<file path="src/rtl/pipeline_ctrl.sv">
// Hazard and sequencing controller for the five-stage RV64 pipeline: forwarding,
// load-use stalls, branch flushes, memory-wait freeze with timeout, stall counter.
module pipeline_ctrl #(
    parameter int REG_ADDR_W     = 5,
    parameter int INIT_CYCLES    = 4,
    parameter int TIMEOUT_CYCLES = 256,
    parameter int CNT_W          = 32
) (
    input  logic                  i_clk,
    input  logic                  i_arst,
    input  logic [REG_ADDR_W-1:0] i_rs1_addr_dec,
    input  logic [REG_ADDR_W-1:0] i_rs2_addr_dec,
    input  logic [REG_ADDR_W-1:0] i_rs1_addr_exec,
    input  logic [REG_ADDR_W-1:0] i_rs2_addr_exec,
    input  logic [REG_ADDR_W-1:0] i_rd_addr_exec,
    input  logic [REG_ADDR_W-1:0] i_rd_addr_mem,
    input  logic [REG_ADDR_W-1:0] i_rd_addr_wb,
    input  logic                  i_reg_we_mem,
    input  logic                  i_reg_we_wb,
    input  logic                  i_load_exec,
    input  logic                  i_pc_src_exec,
    input  logic                  i_mem_req_mem,
    input  logic                  i_mem_ready,
    output logic                  o_stall_fetch,
    output logic                  o_stall_dec,
    output logic                  o_flush_dec,
    output logic                  o_flush_exec,
    output logic                  o_freeze,
    output logic [1:0]            o_forward_rs1,
    output logic [1:0]            o_forward_rs2,
    output logic                  o_bus_error,
    output logic [CNT_W-1:0]      o_stall_count
);

    localparam int INIT_W = (INIT_CYCLES > 1) ? $clog2(INIT_CYCLES) : 1;
    localparam int WAIT_W = $clog2(TIMEOUT_CYCLES);

    typedef enum logic [1:0] {S_INIT, S_RUN, S_MEM_WAIT, S_HALT} state_t;

    state_t            state, state_nxt;
    logic [INIT_W-1:0] init_cnt;
    logic [WAIT_W-1:0] wait_cnt;
    logic              lu, mw, init_done, wait_expired;

    function automatic logic [1:0] fwd_sel(
        input logic [REG_ADDR_W-1:0] rs,
        input logic [REG_ADDR_W-1:0] rd_mem,
        input logic                  we_mem,
        input logic [REG_ADDR_W-1:0] rd_wb,
        input logic                  we_wb
    );
        // The mem-stage result is younger, so it wins over wb.
        if (we_mem && (rd_mem != '0) && (rd_mem == rs))
            return 2'b10;
        else if (we_wb && (rd_wb != '0) && (rd_wb == rs))
            return 2'b01;
        else
            return 2'b00;
    endfunction

    assign o_forward_rs1 = fwd_sel(i_rs1_addr_exec, i_rd_addr_mem, i_reg_we_mem,
                                   i_rd_addr_wb, i_reg_we_wb);
    assign o_forward_rs2 = fwd_sel(i_rs2_addr_exec, i_rd_addr_mem, i_reg_we_mem,
                                   i_rd_addr_wb, i_reg_we_wb);

    assign lu = i_load_exec && (i_rd_addr_exec != '0) &&
                ((i_rd_addr_exec == i_rs1_addr_dec) || (i_rd_addr_exec == i_rs2_addr_dec));
    assign mw = i_mem_req_mem && !i_mem_ready;

    assign init_done    = (init_cnt == INIT_W'(INIT_CYCLES - 1));
    assign wait_expired = (wait_cnt == WAIT_W'(TIMEOUT_CYCLES - 1));

    always_ff @(posedge i_clk or posedge i_arst) begin
        if (i_arst)
            state <= S_INIT;
        else
            state <= state_nxt;
    end

    always_comb begin
        state_nxt = state;
        unique case (state)
            S_INIT:     if (init_done) state_nxt = S_RUN;
            S_RUN:      if (mw) state_nxt = S_MEM_WAIT;
            S_MEM_WAIT: begin
                if (i_mem_ready)       state_nxt = S_RUN;
                else if (wait_expired) state_nxt = S_HALT;
            end
            S_HALT:     state_nxt = S_HALT;
            default:    state_nxt = S_INIT;
        endcase
    end

    // Wrong-path decode is flushed rather than stalled when a branch resolves.
    always_comb begin
        o_stall_fetch = 1'b0;
        o_stall_dec   = 1'b0;
        o_flush_dec   = 1'b0;
        o_flush_exec  = 1'b0;
        o_freeze      = 1'b0;
        unique case (state)
            S_INIT: begin
                o_stall_fetch = 1'b1;
                o_flush_dec   = 1'b1;
                o_flush_exec  = 1'b1;
            end
            S_RUN, S_MEM_WAIT: begin
                if ((state == S_RUN) ? mw : !i_mem_ready) begin
                    o_freeze      = 1'b1;
                    o_stall_fetch = 1'b1;
                    o_stall_dec   = 1'b1;
                end else begin
                    o_stall_fetch = lu && !i_pc_src_exec;
                    o_stall_dec   = lu && !i_pc_src_exec;
                    o_flush_dec   = i_pc_src_exec;
                    o_flush_exec  = lu || i_pc_src_exec;
                end
            end
            S_HALT: begin
                o_freeze      = 1'b1;
                o_stall_fetch = 1'b1;
                o_stall_dec   = 1'b1;
            end
            default: ;
        endcase
    end

    always_ff @(posedge i_clk or posedge i_arst) begin
        if (i_arst) begin
            init_cnt      <= '0;
            wait_cnt      <= '0;
            o_bus_error   <= 1'b0;
            o_stall_count <= '0;
        end else begin
            if (state == S_INIT && !init_done)
                init_cnt <= init_cnt + INIT_W'(1);
            // The RUN cycle that first sees the wait is wait cycle number one.
            if (state == S_RUN && mw)
                wait_cnt <= WAIT_W'(1);
            else if (state == S_MEM_WAIT && !i_mem_ready && !wait_expired)
                wait_cnt <= wait_cnt + WAIT_W'(1);
            if (state == S_MEM_WAIT && !i_mem_ready && wait_expired)
                o_bus_error <= 1'b1;
            if ((state == S_RUN || state == S_MEM_WAIT) && o_stall_fetch)
                o_stall_count <= o_stall_count + CNT_W'(1);
        end
    end

endmodule

</file>
<file path="config.mk">
export PLATFORM = asap7
export DESIGN_NAME = pipeline_ctrl
export DESIGN_NICKNAME = d
export VERILOG_FILES = /design/src/rtl/pipeline_ctrl.sv
export SDC_FILE = /design/constraint.sdc
export NUM_CORES = 1
export LEC_CHECK = 0
export ABC_AREA = 1
export BUFFER_PORTS_ARGS = -buffer_cell BUFx2_ASAP7_75t_R
export CAP_MARGIN = 5
export CORE_MARGIN = 1
export CORE_UTILIZATION = 55
export CORNER = WC
export CTS_BUF_LIST = BUFx16f_ASAP7_75t_R
export CTS_CLUSTER_SIZE = 40
export DETAILED_ROUTE_END_ITERATION = 16
export GPL_TIMING_DRIVEN = 0
export PLACE_DENSITY = 0.92
export SKIP_CTS_REPAIR_TIMING = 1
export SLEW_MARGIN = 20
export SYNTH_ARGS = -nofsm -noshare
export SYNTH_HDL_FRONTEND = slang
export SYNTH_SLANG_ARGS = --single-unit
</file>
<file path="constraint.sdc">
# times in ps, capacitances in fF
create_clock -name i_clk -period 520 [get_ports i_clk]
set_clock_uncertainty 15 [all_clocks]
set_input_delay 52 -clock i_clk [delete_from_list [all_inputs] [get_ports i_clk]]
set_output_delay 52 -clock i_clk [all_outputs]
set_load 5 [all_outputs]
</file>
==> results of run 1 <==
stage by stage:
stage                     util (%)  area, um2  cells  setup TNS [ps]  power [mW]
after global placement        66.8       63.4    596               0       0.347
after detailed placement      67.1       63.8    597               0       0.352
after CTS                     68.9       65.4    603           -27.8       0.433
after floorplan                  -       55.2    440               0       0.304
final                         69.2       65.8    606               0       0.436
after global routing          69.2       65.8    606               0       0.451
worst max-delay path, delay by kind of cell (launching register included):
kind | cells | cell delay (ps)
compound gates | 1 | 35
simple gates | 3 | 95
buf+inv | 4 | 146
flops | 1 | 105
cell usage after synthesis (all sizes together) (3+ instances only):
cell type	n
OR3	14
INV	64
NAND2	38
AOI21	18
OAI21	37
BUF	10
AND2	13
DFFASRHQN	45
OR4	3
NOR2	55
XNOR2	18
NAND3	18
NOR3	4
AND4	3
AO21	4
XOR2	37
AND3	11
metal layers:
metal	vias up	wire length, um	GRT usage [%]
M7	-	0	0
M6	0	0	0
M5	0	55	2.44
M4	68	94	2.44
M3	224	519	19.7
M2	1940	319	18.3
M1	1462	-	-
logic make-up (layout without fill, tap and decap cells):
kind of cell	count (synthesis)	count (layout)
AOI/OAI and AO/OA	62	62
xor gates and xnor gates	55	55
buffers and inverters	74	168
DFF	45	45
other	1	45
and+or+nand+nor	159	159
where the power goes:
group | total [mW] | switching (mW) | internal, mW
clock | 0.0818 | 0.0295 | 0.0522
sequential | 0.115 | 0.0223 | 0.0930
combinational | 0.239 | 0.144 | 0.0943
worst max-delay path by stage:
stage / from / end / slack [ps] / cells after the start
after detailed placement: state[1] / o_stall_count[3] / 29 / 10
final: state[1] / o_stall_dec / 14 / 8
after global routing: state[1] / o_stall_dec / 3 / 8
after floorplan: o_stall_count[0] / o_stall_count[28] / 68 / 8
after CTS: state[1] / o_stall_fetch / -28 / 9
after global placement: state[1] / o_stall_count[3] / 34 / 10
flip-flops by register name (all words and copies together), names as in the netlist:
register / count
state: 2
o_bus_error: 1
o_stall_count: 32
init_cnt: 2
wait_cnt: 8
layout make-up:
type	instances	area share [%]
inverter	64	4.59
clock buffer	5	2.44
buffer	10	1.44
sequential	45	25.9
multi-input combinational	276	49.1
tie	45	2.99
timing repair buffer	88	10.2
clock inverter	1	0.0887
tap	72	3.19
==> results.yml, run 1 <==
status:
  status: "finished, final reports clean"
die:
  pin_count: 85
  placementRows: 36
  start_util_pct: 56.1
  die_h_um: 11.8
  core_um2: 95.0
  die_x_um: 11.8
  die_area_um2: 140
route:
  wire_per_inst_um: 1.63
  drt_pass1_iterations: 4
  drc: 0
  drt_iter0_drc: 53
  via_per_inst: 6.10
  vias: 3694
  ant_nets: 0
  routed_wl_um: 988
power:
  leakagePower_nw: 719
  ir_worst_vdd_mv: 3.32
  p_per_area_mw_per_mm2: 6630
logic_synthesis:
  synth_cell_types: 30
  synth_fa_ha_area_share_pct: 0
  yosys.area_share.simple_pct: 30.6
  ys_ff_latch: 45
  synth_comb_area_leader: "simple AND/OR/NAND/NOR gates"
  synthXorXnorAreaFrac_pct: 16.6
  avgSynthCellArea_um2: 0.135
  synth_compound_area_share_pct: 13.5
  synth_area_leaders: "DFFASRHQNx1 32%, XOR2x2 11%, NOR2x1 8.5%"
  synth_cells: 396
  yosys_warnings: 1
  netlist_area_um2: 53.3
  synth_ff_type: "DFFASRHQNx1"
  synth_top_area_share_pct: 32.0
  yosysTopAreaCell: "DFFASRHQNx1"
  ys_seq_area_share_pct: 32.0
  synthArstFlopShare_pct: 100
cells_and_area:
  nFillCells: 440
  ff_latch_area_um2: 17.1
  multi_input_area_um2: 32.3
  layout.nets: 578
  final_common_cell: "BUFx2"
  synthToLayoutAreaGrowth_pct: 23.4
  num_antenna_cells: 0
  drive_gt1_share_pct: 36.1
  layout_common_cells: "90 x BUFx2, 54 x INVx1, 52 x NOR2x1, 45 x DFFASRHQNx1, 45 x TIEHIx1"
setup_path:
  worst_setup_path_start_kind: "flip-flop"
  crit_required_ps: 453
  cpMaxStageDelayCell: "DFFASRHQNx1"
  crit_chain: "INVx2, NOR2x1, AND3x1, BUFx5, OR3x1, BUFx2, AO21x1, BUFx2"
  r2r-start: "o_stall_count[0]"
  critPathMaxFanout: 8
  ff2ff_path_depth: 8
  arrival_ps: 439
  r2r_setup_slack_ps: 25
  reg2reg_to: "o_stall_count[28]"
  criticalPathCategory: "reg2out"
  cp_common_cell: "BUFx2"
  end_kind: "output pin"
  critPathMaxStageDelay_ps: 105
timing:
  finalWorstSetupSlack_ps: 13.9
  min_period_ps: 506
  finalHoldViolCount: 0
  rsz0062_at_grt: "no"
  worst_pin_slew_ps: 178
  holdWs_ps: 7.57
  max_freq_ghz: 1.98
  relSlewSlack_pct: 44.4
  drv_slew: 0
  setup_viol: 0
  finalCritPeriodShare_pct: 97.3
flow_run:
  cap_violations: 0
global_route:
  grt_pass1_vias: 3737
  grt_max_degree: 26
  grt_pass1_wl_um: 1640
  grt_usage_pct: 8.86
  grt_overflow: 0
clock_tree:
  tritoncts: "built"
  cts-root-buf: "BUFx16f"
  clk_pin_slew_ps: 16
  h-tree-depth: 2
  clkLatencyLatePin_ps: 56
  cts-buffers-inserted: 5
  cts.sinks: 45
  clock_path_buffers: 2
worst_hold_path:
  hold_class: "in2async"
place:
  dpl.hpwl_um: 821
  globalplace.congestion: 0.537
  dpl_worst_slack_ps: 29.5
  portBuffers: 84
(Power assumes the default switching activity.)
==> inputs of run 2 (changes only) <==
Settings changed: CORE_ASPECT_RATIO set to 1.25.
==> run 2 against run 1 <==
Against the previous run: clock power increased by 0.6%; sequential power about the same; via count increased by 2.2%; non-clock buffer count increased by 1; die area increased by 0.18%; largest power group unchanged; highest routed layer unchanged.
==> results.yml, run 2 (synthesis results as in run 1) <==
status:
  status: "finished, final reports clean"
place:
  portBuffers: 84
  place_inst: 606
  dpl_cell_area_um2: 64.1
  globalplace.congestion: 0.544
  dpl.hpwl_um: 845
  dpl_worst_slack_ps: 24.2
clock_tree:
  cts.sinks: 45
  clkLatencyLatePin_ps: 56
  cts-buffers-inserted: 5
  cts-root-buf: "BUFx16f"
  clock_path_buffers: 2
  tritoncts: "built"
  h-tree-depth: 2
  clk_pin_slew_ps: 16
route:
  drc: 0
  ant_nets: 0
  drt_pass1_iterations: 3
  vias: 3775
  drt_iter0_drc: 72
  routed_wl_um: 994
  wl_m4_um: 89
  via_per_inst: 6.13
  wl_m2_um: 298
  wire_per_inst_um: 1.61
  dr_wl_m3_um: 547
cells_and_area:
  final_common_cell: "BUFx2"
  layout.nets: 579
  synthToLayoutAreaGrowth_pct: 24.1
  nFillCells: 462
  layout_common_cells: "91 x BUFx2, 55 x INVx1, 52 x NOR2x1, 45 x DFFASRHQNx1, 45 x TIEHIx1"
  stdcell_count: 616
  drive_gt1_share_pct: 36.2
  fin_util_pct: 70.0
  largestRegisters: "o_stall_count (32), wait_cnt (8)"
  fin_area_um2: 66.1
  largest_reg_flops: 32
  num_antenna_cells: 0
  regMostFlops: "o_stall_count"
timing:
  max_freq_ghz: 1.99
  holdWs_ps: 15.2
  worst_pin_slew_ps: 176
  tns_ps: 0
  finalCritPeriodShare_pct: 96.6
  drv_slew: 0
  rsz0062_at_grt: "no"
  finalWorstSetupSlack_ps: 17.9
  min_period_ps: 502
  setup_viol: 0
  relSlewSlack_pct: 44.8
  finalHoldViolCount: 0
global_route:
  grt_overflow: 0
  grtUsagem2_pct: 16.9
  use_m3_pct: 21.1
  grtUsagem4_pct: 2.73
  grt_max_degree: 23
  grt_pass1_wl_um: 1650
  globalRoute.busiestLayer: "M3"
  grt_pass1_vias: 3851
  grt_usage_pct: 9.04
setup_path:
  critPathMaxStageDelay_ps: 100
  critPathMaxFanout: 8
  critPathBufInv: 4
  criticalPathCategory: "reg2out"
  path_delay_family: "buffers and inverters"
  crit_required_ps: 453
  cpMaxStageDelayCell: "DFFASRHQNx1"
  worst_setup_path_start_kind: "flip-flop"
  crit_chain: "INVx2, NOR2x1, AND3x1, BUFx5, OR3x1, BUFx2, AO21x1, BUFx2"
  end_kind: "output pin"
  cp_common_cell: "BUFx2"
  arrival_ps: 435
power:
  p_per_area_mw_per_mm2: 6600
  leakagePower_nw: 720
  finalPower_mw: 0.436
  ir_worst_vdd_mv: 2.96
die:
  die_h_um: 13.0
  placementRows: 40
  die_x_um: 10.8
  die_area_um2: 140
  pin_count: 85
  core_um2: 94.5
  start_util_pct: 56.4
worst_hold_path:
  hold_class: "in2reg"
flow_run:
  cap_violations: 0
## run 2: cell types whose count changed in the layout (fill, tap and decap cells not counted), sizes merged
cell	before	now
BUF	103	104
INV	65	66
## run 2: layout make-up
| cell class | count | area [um2] | area share, % |
|---|---|---|---|
| tie | 45 | 1.97 | 2.98 |
| buffer | 10 | 0.948 | 1.43 |
| inverter | 64 | 3.02 | 4.57 |
| multi-input combinational | 276 | 32.3 | 48.9 |
| clock inverter | 2 | 0.102 | 0.154 |
| sequential | 45 | 17.1 | 25.8 |
| timing repair buffer | 89 | 6.77 | 10.2 |
| clock buffer | 5 | 1.60 | 2.43 |
| tap | 80 | 2.33 | 3.53 |
## run 2: tightest hold or removal path, cell delays in order
cell     delay (ps)
BUFx2            22
AOI21x1          14
AO31x2           21
## run 2: layer usage
metal,vias up,part of all wire [%]
M4,65,9.0
M6,0,0
M5,0,5.9
M3,219,55
M1,1465,-
M2,2026,30
M7,-,0
## run 2: path summary, 6_finish.rpt
check,from,slack (ps),cells after the start,end
setup / recovery,state[1],18,8,o_stall_dec
hold / removal,i_mem_req_mem,15,3,state[0]
setup reg to reg,o_stall_count[0],18,8,o_stall_count[28]
hold reg to reg,wait_cnt[3],70,1,wait_cnt[3]
max in group asynchronous,i_arst,394,4,o_stall_count[10]
min in group asynchronous,i_arst,23,3,o_stall_count[20]
## run 2: report_power, final
group          total [mW]  internal [mW]  switching, mW
registers           0.115         0.0930         0.0223
logic               0.239         0.0936          0.144
clock network      0.0823         0.0525         0.0298
total               0.436          0.239          0.196
==> inputs of run 3 (changes only) <==
Settings changed: CORE_UTILIZATION 55 to 40, PLACE_DENSITY 0.92 to 0.74.
==> run 3 against run 2 <==
Against the previous run: design area is 0.93% higher; sequential cell count did not move; via count fell by 3.2%; wire length grew 1.3%; critical path depth is 1 higher; critical endpoint is now o_stall_fetch.
==> results.yml, run 3 (synthesis results as in run 1) <==
route:
  drt_pass1_iterations: 4
  wire_per_inst_um: 1.59
  via_per_inst: 5.78
  ant_nets: 0
  drc: 0
  vias: 3656
  routed_wl_um: 1010
  drt_iter0_drc: 72
cells_and_area:
  layout.nets: 580
  largest_reg_flops: 32
  final_common_cell: "BUFx2"
  regMostFlops: "o_stall_count"
  layout_common_cells: "91 x BUFx2, 55 x INVx1, 52 x NOR2x1, 45 x DFFASRHQNx1, 45 x TIEHIx1"
  fin_util_pct: 51.2
  drive_gt1_share_pct: 36.4
  num_antenna_cells: 0
  largestRegisters: "o_stall_count (32), wait_cnt (8)"
  synthToLayoutAreaGrowth_pct: 25.2
status:
  status: "finished, final reports clean"
timing:
  holdWs_ps: 13.5
  relSlewSlack_pct: 44.3
  min_period_ps: 505
  max_freq_ghz: 1.98
  worst_pin_slew_ps: 178
  finalHoldViolCount: 0
  finalCritPeriodShare_pct: 97.1
  setup_viol: 0
  finalWorstSetupSlack_ps: 15.1
  rsz0062_at_grt: "no"
  tns_ps: 0
  drv_slew: 0
place:
  dpl_worst_slack_ps: 22.5
  portBuffers: 84
  dpl.hpwl_um: 840
  globalplace.congestion: 0.536
die:
  die_area_um2: 184
  start_util_pct: 40.9
  core_um2: 130
  die_h_um: 14.9
  pin_count: 85
  die_x_um: 12.3
  placementRows: 47
setup_path:
  criticalPathCategory: "reg2out"
  critPathMaxFanout: 8
  arrival_ps: 438
  end_kind: "output pin"
  crit_required_ps: 453
  worst_setup_path_start_kind: "flip-flop"
clock_tree:
  clock_path_buffers: 2
  cts.sinks: 45
  clk_pin_slew_ps: 17
  h-tree-depth: 2
  tritoncts: "built"
  clkLatencyLatePin_ps: 57
  cts-root-buf: "BUFx16f"
  cts-buffers-inserted: 5
power:
  ir_worst_vdd_mv: 3.26
  leakagePower_nw: 725
  p_per_area_mw_per_mm2: 6570
global_route:
  grt_overflow: 0
  grt_pass1_vias: 3658
  grt_pass1_wl_um: 1630
  grt_max_degree: 18
  grt_usage_pct: 6.72
worst_hold_path:
  hold_class: "in2reg"
flow_run:
  cap_violations: 0
[run 3: metal layers]
| metal | track usage, % | up-vias | routed length [um] |
|---|---|---|---|
| M6 | 0 | 0 | 0 |
| M7 | 0 | - | 0 |
| M2 | 12.7 | 1963 | 336 |
| M5 | 2.93 | 0 | 68 |
| M1 | - | 1468 | - |
| M4 | 2.66 | 61 | 83 |
| M3 | 14.4 | 164 | 519 |
[run 3: worst paths after layout]
kind | startpoint | end | slack (ps) | cells after the start
max in group asynchronous | i_arst | o_stall_count[1] | 333 | 5
min | i_mem_req_mem | state[0] | 14 | 3
max | state[1] | o_stall_fetch | 15 | 9
max reg2reg | o_stall_count[0] | o_stall_count[28] | 32 | 8
min in group asynchronous | i_arst | o_stall_count[22] | 27 | 3
min reg2reg | wait_cnt[3] | wait_cnt[3] | 69 | 1
[run 3: cell type report]
cell class | count | area [um2]
fill | 704 | 63.5
clock buffer | 5 | 1.60
timing repair buffer | 91 | 6.90
clock inverter | 3 | 0.160
sequential | 45 | 17.1
inverter | 64 | 3.02
tap | 94 | 2.74
tie | 45 | 1.97
buffer | 9 | 0.962
multi-input combinational | 276 | 32.3
[run 3: per-stage QoR]
step | total power, mW | cells | cell area, um2
CTS | 0.437 | 628 | 66.2
finish | 0.439 | 632 | 66.7
global placement | 0.348 | 618 | 64.1
floorplan | 0.304 | 440 | 55.2
detailed placement | 0.352 | 620 | 64.5
global route | 0.456 | 632 | 66.7
[run 3: where the power goes]
group,internal (mW),switching (mW)
Combinational,0.0948,0.144
Clock,0.0529,0.0310
Sequential,0.0930,0.0224
[run 3: worst max-delay path, cell delays in order (launching register included)]
cell         delay (ps)
DFFASRHQNx1         108
INVx2                25
NOR2x1               23
AND3x1               33
BUFx6f               34
NOR2x2               19
OAI21x1              25
BUFx6f               32
OR3x1                42
BUFx3                38
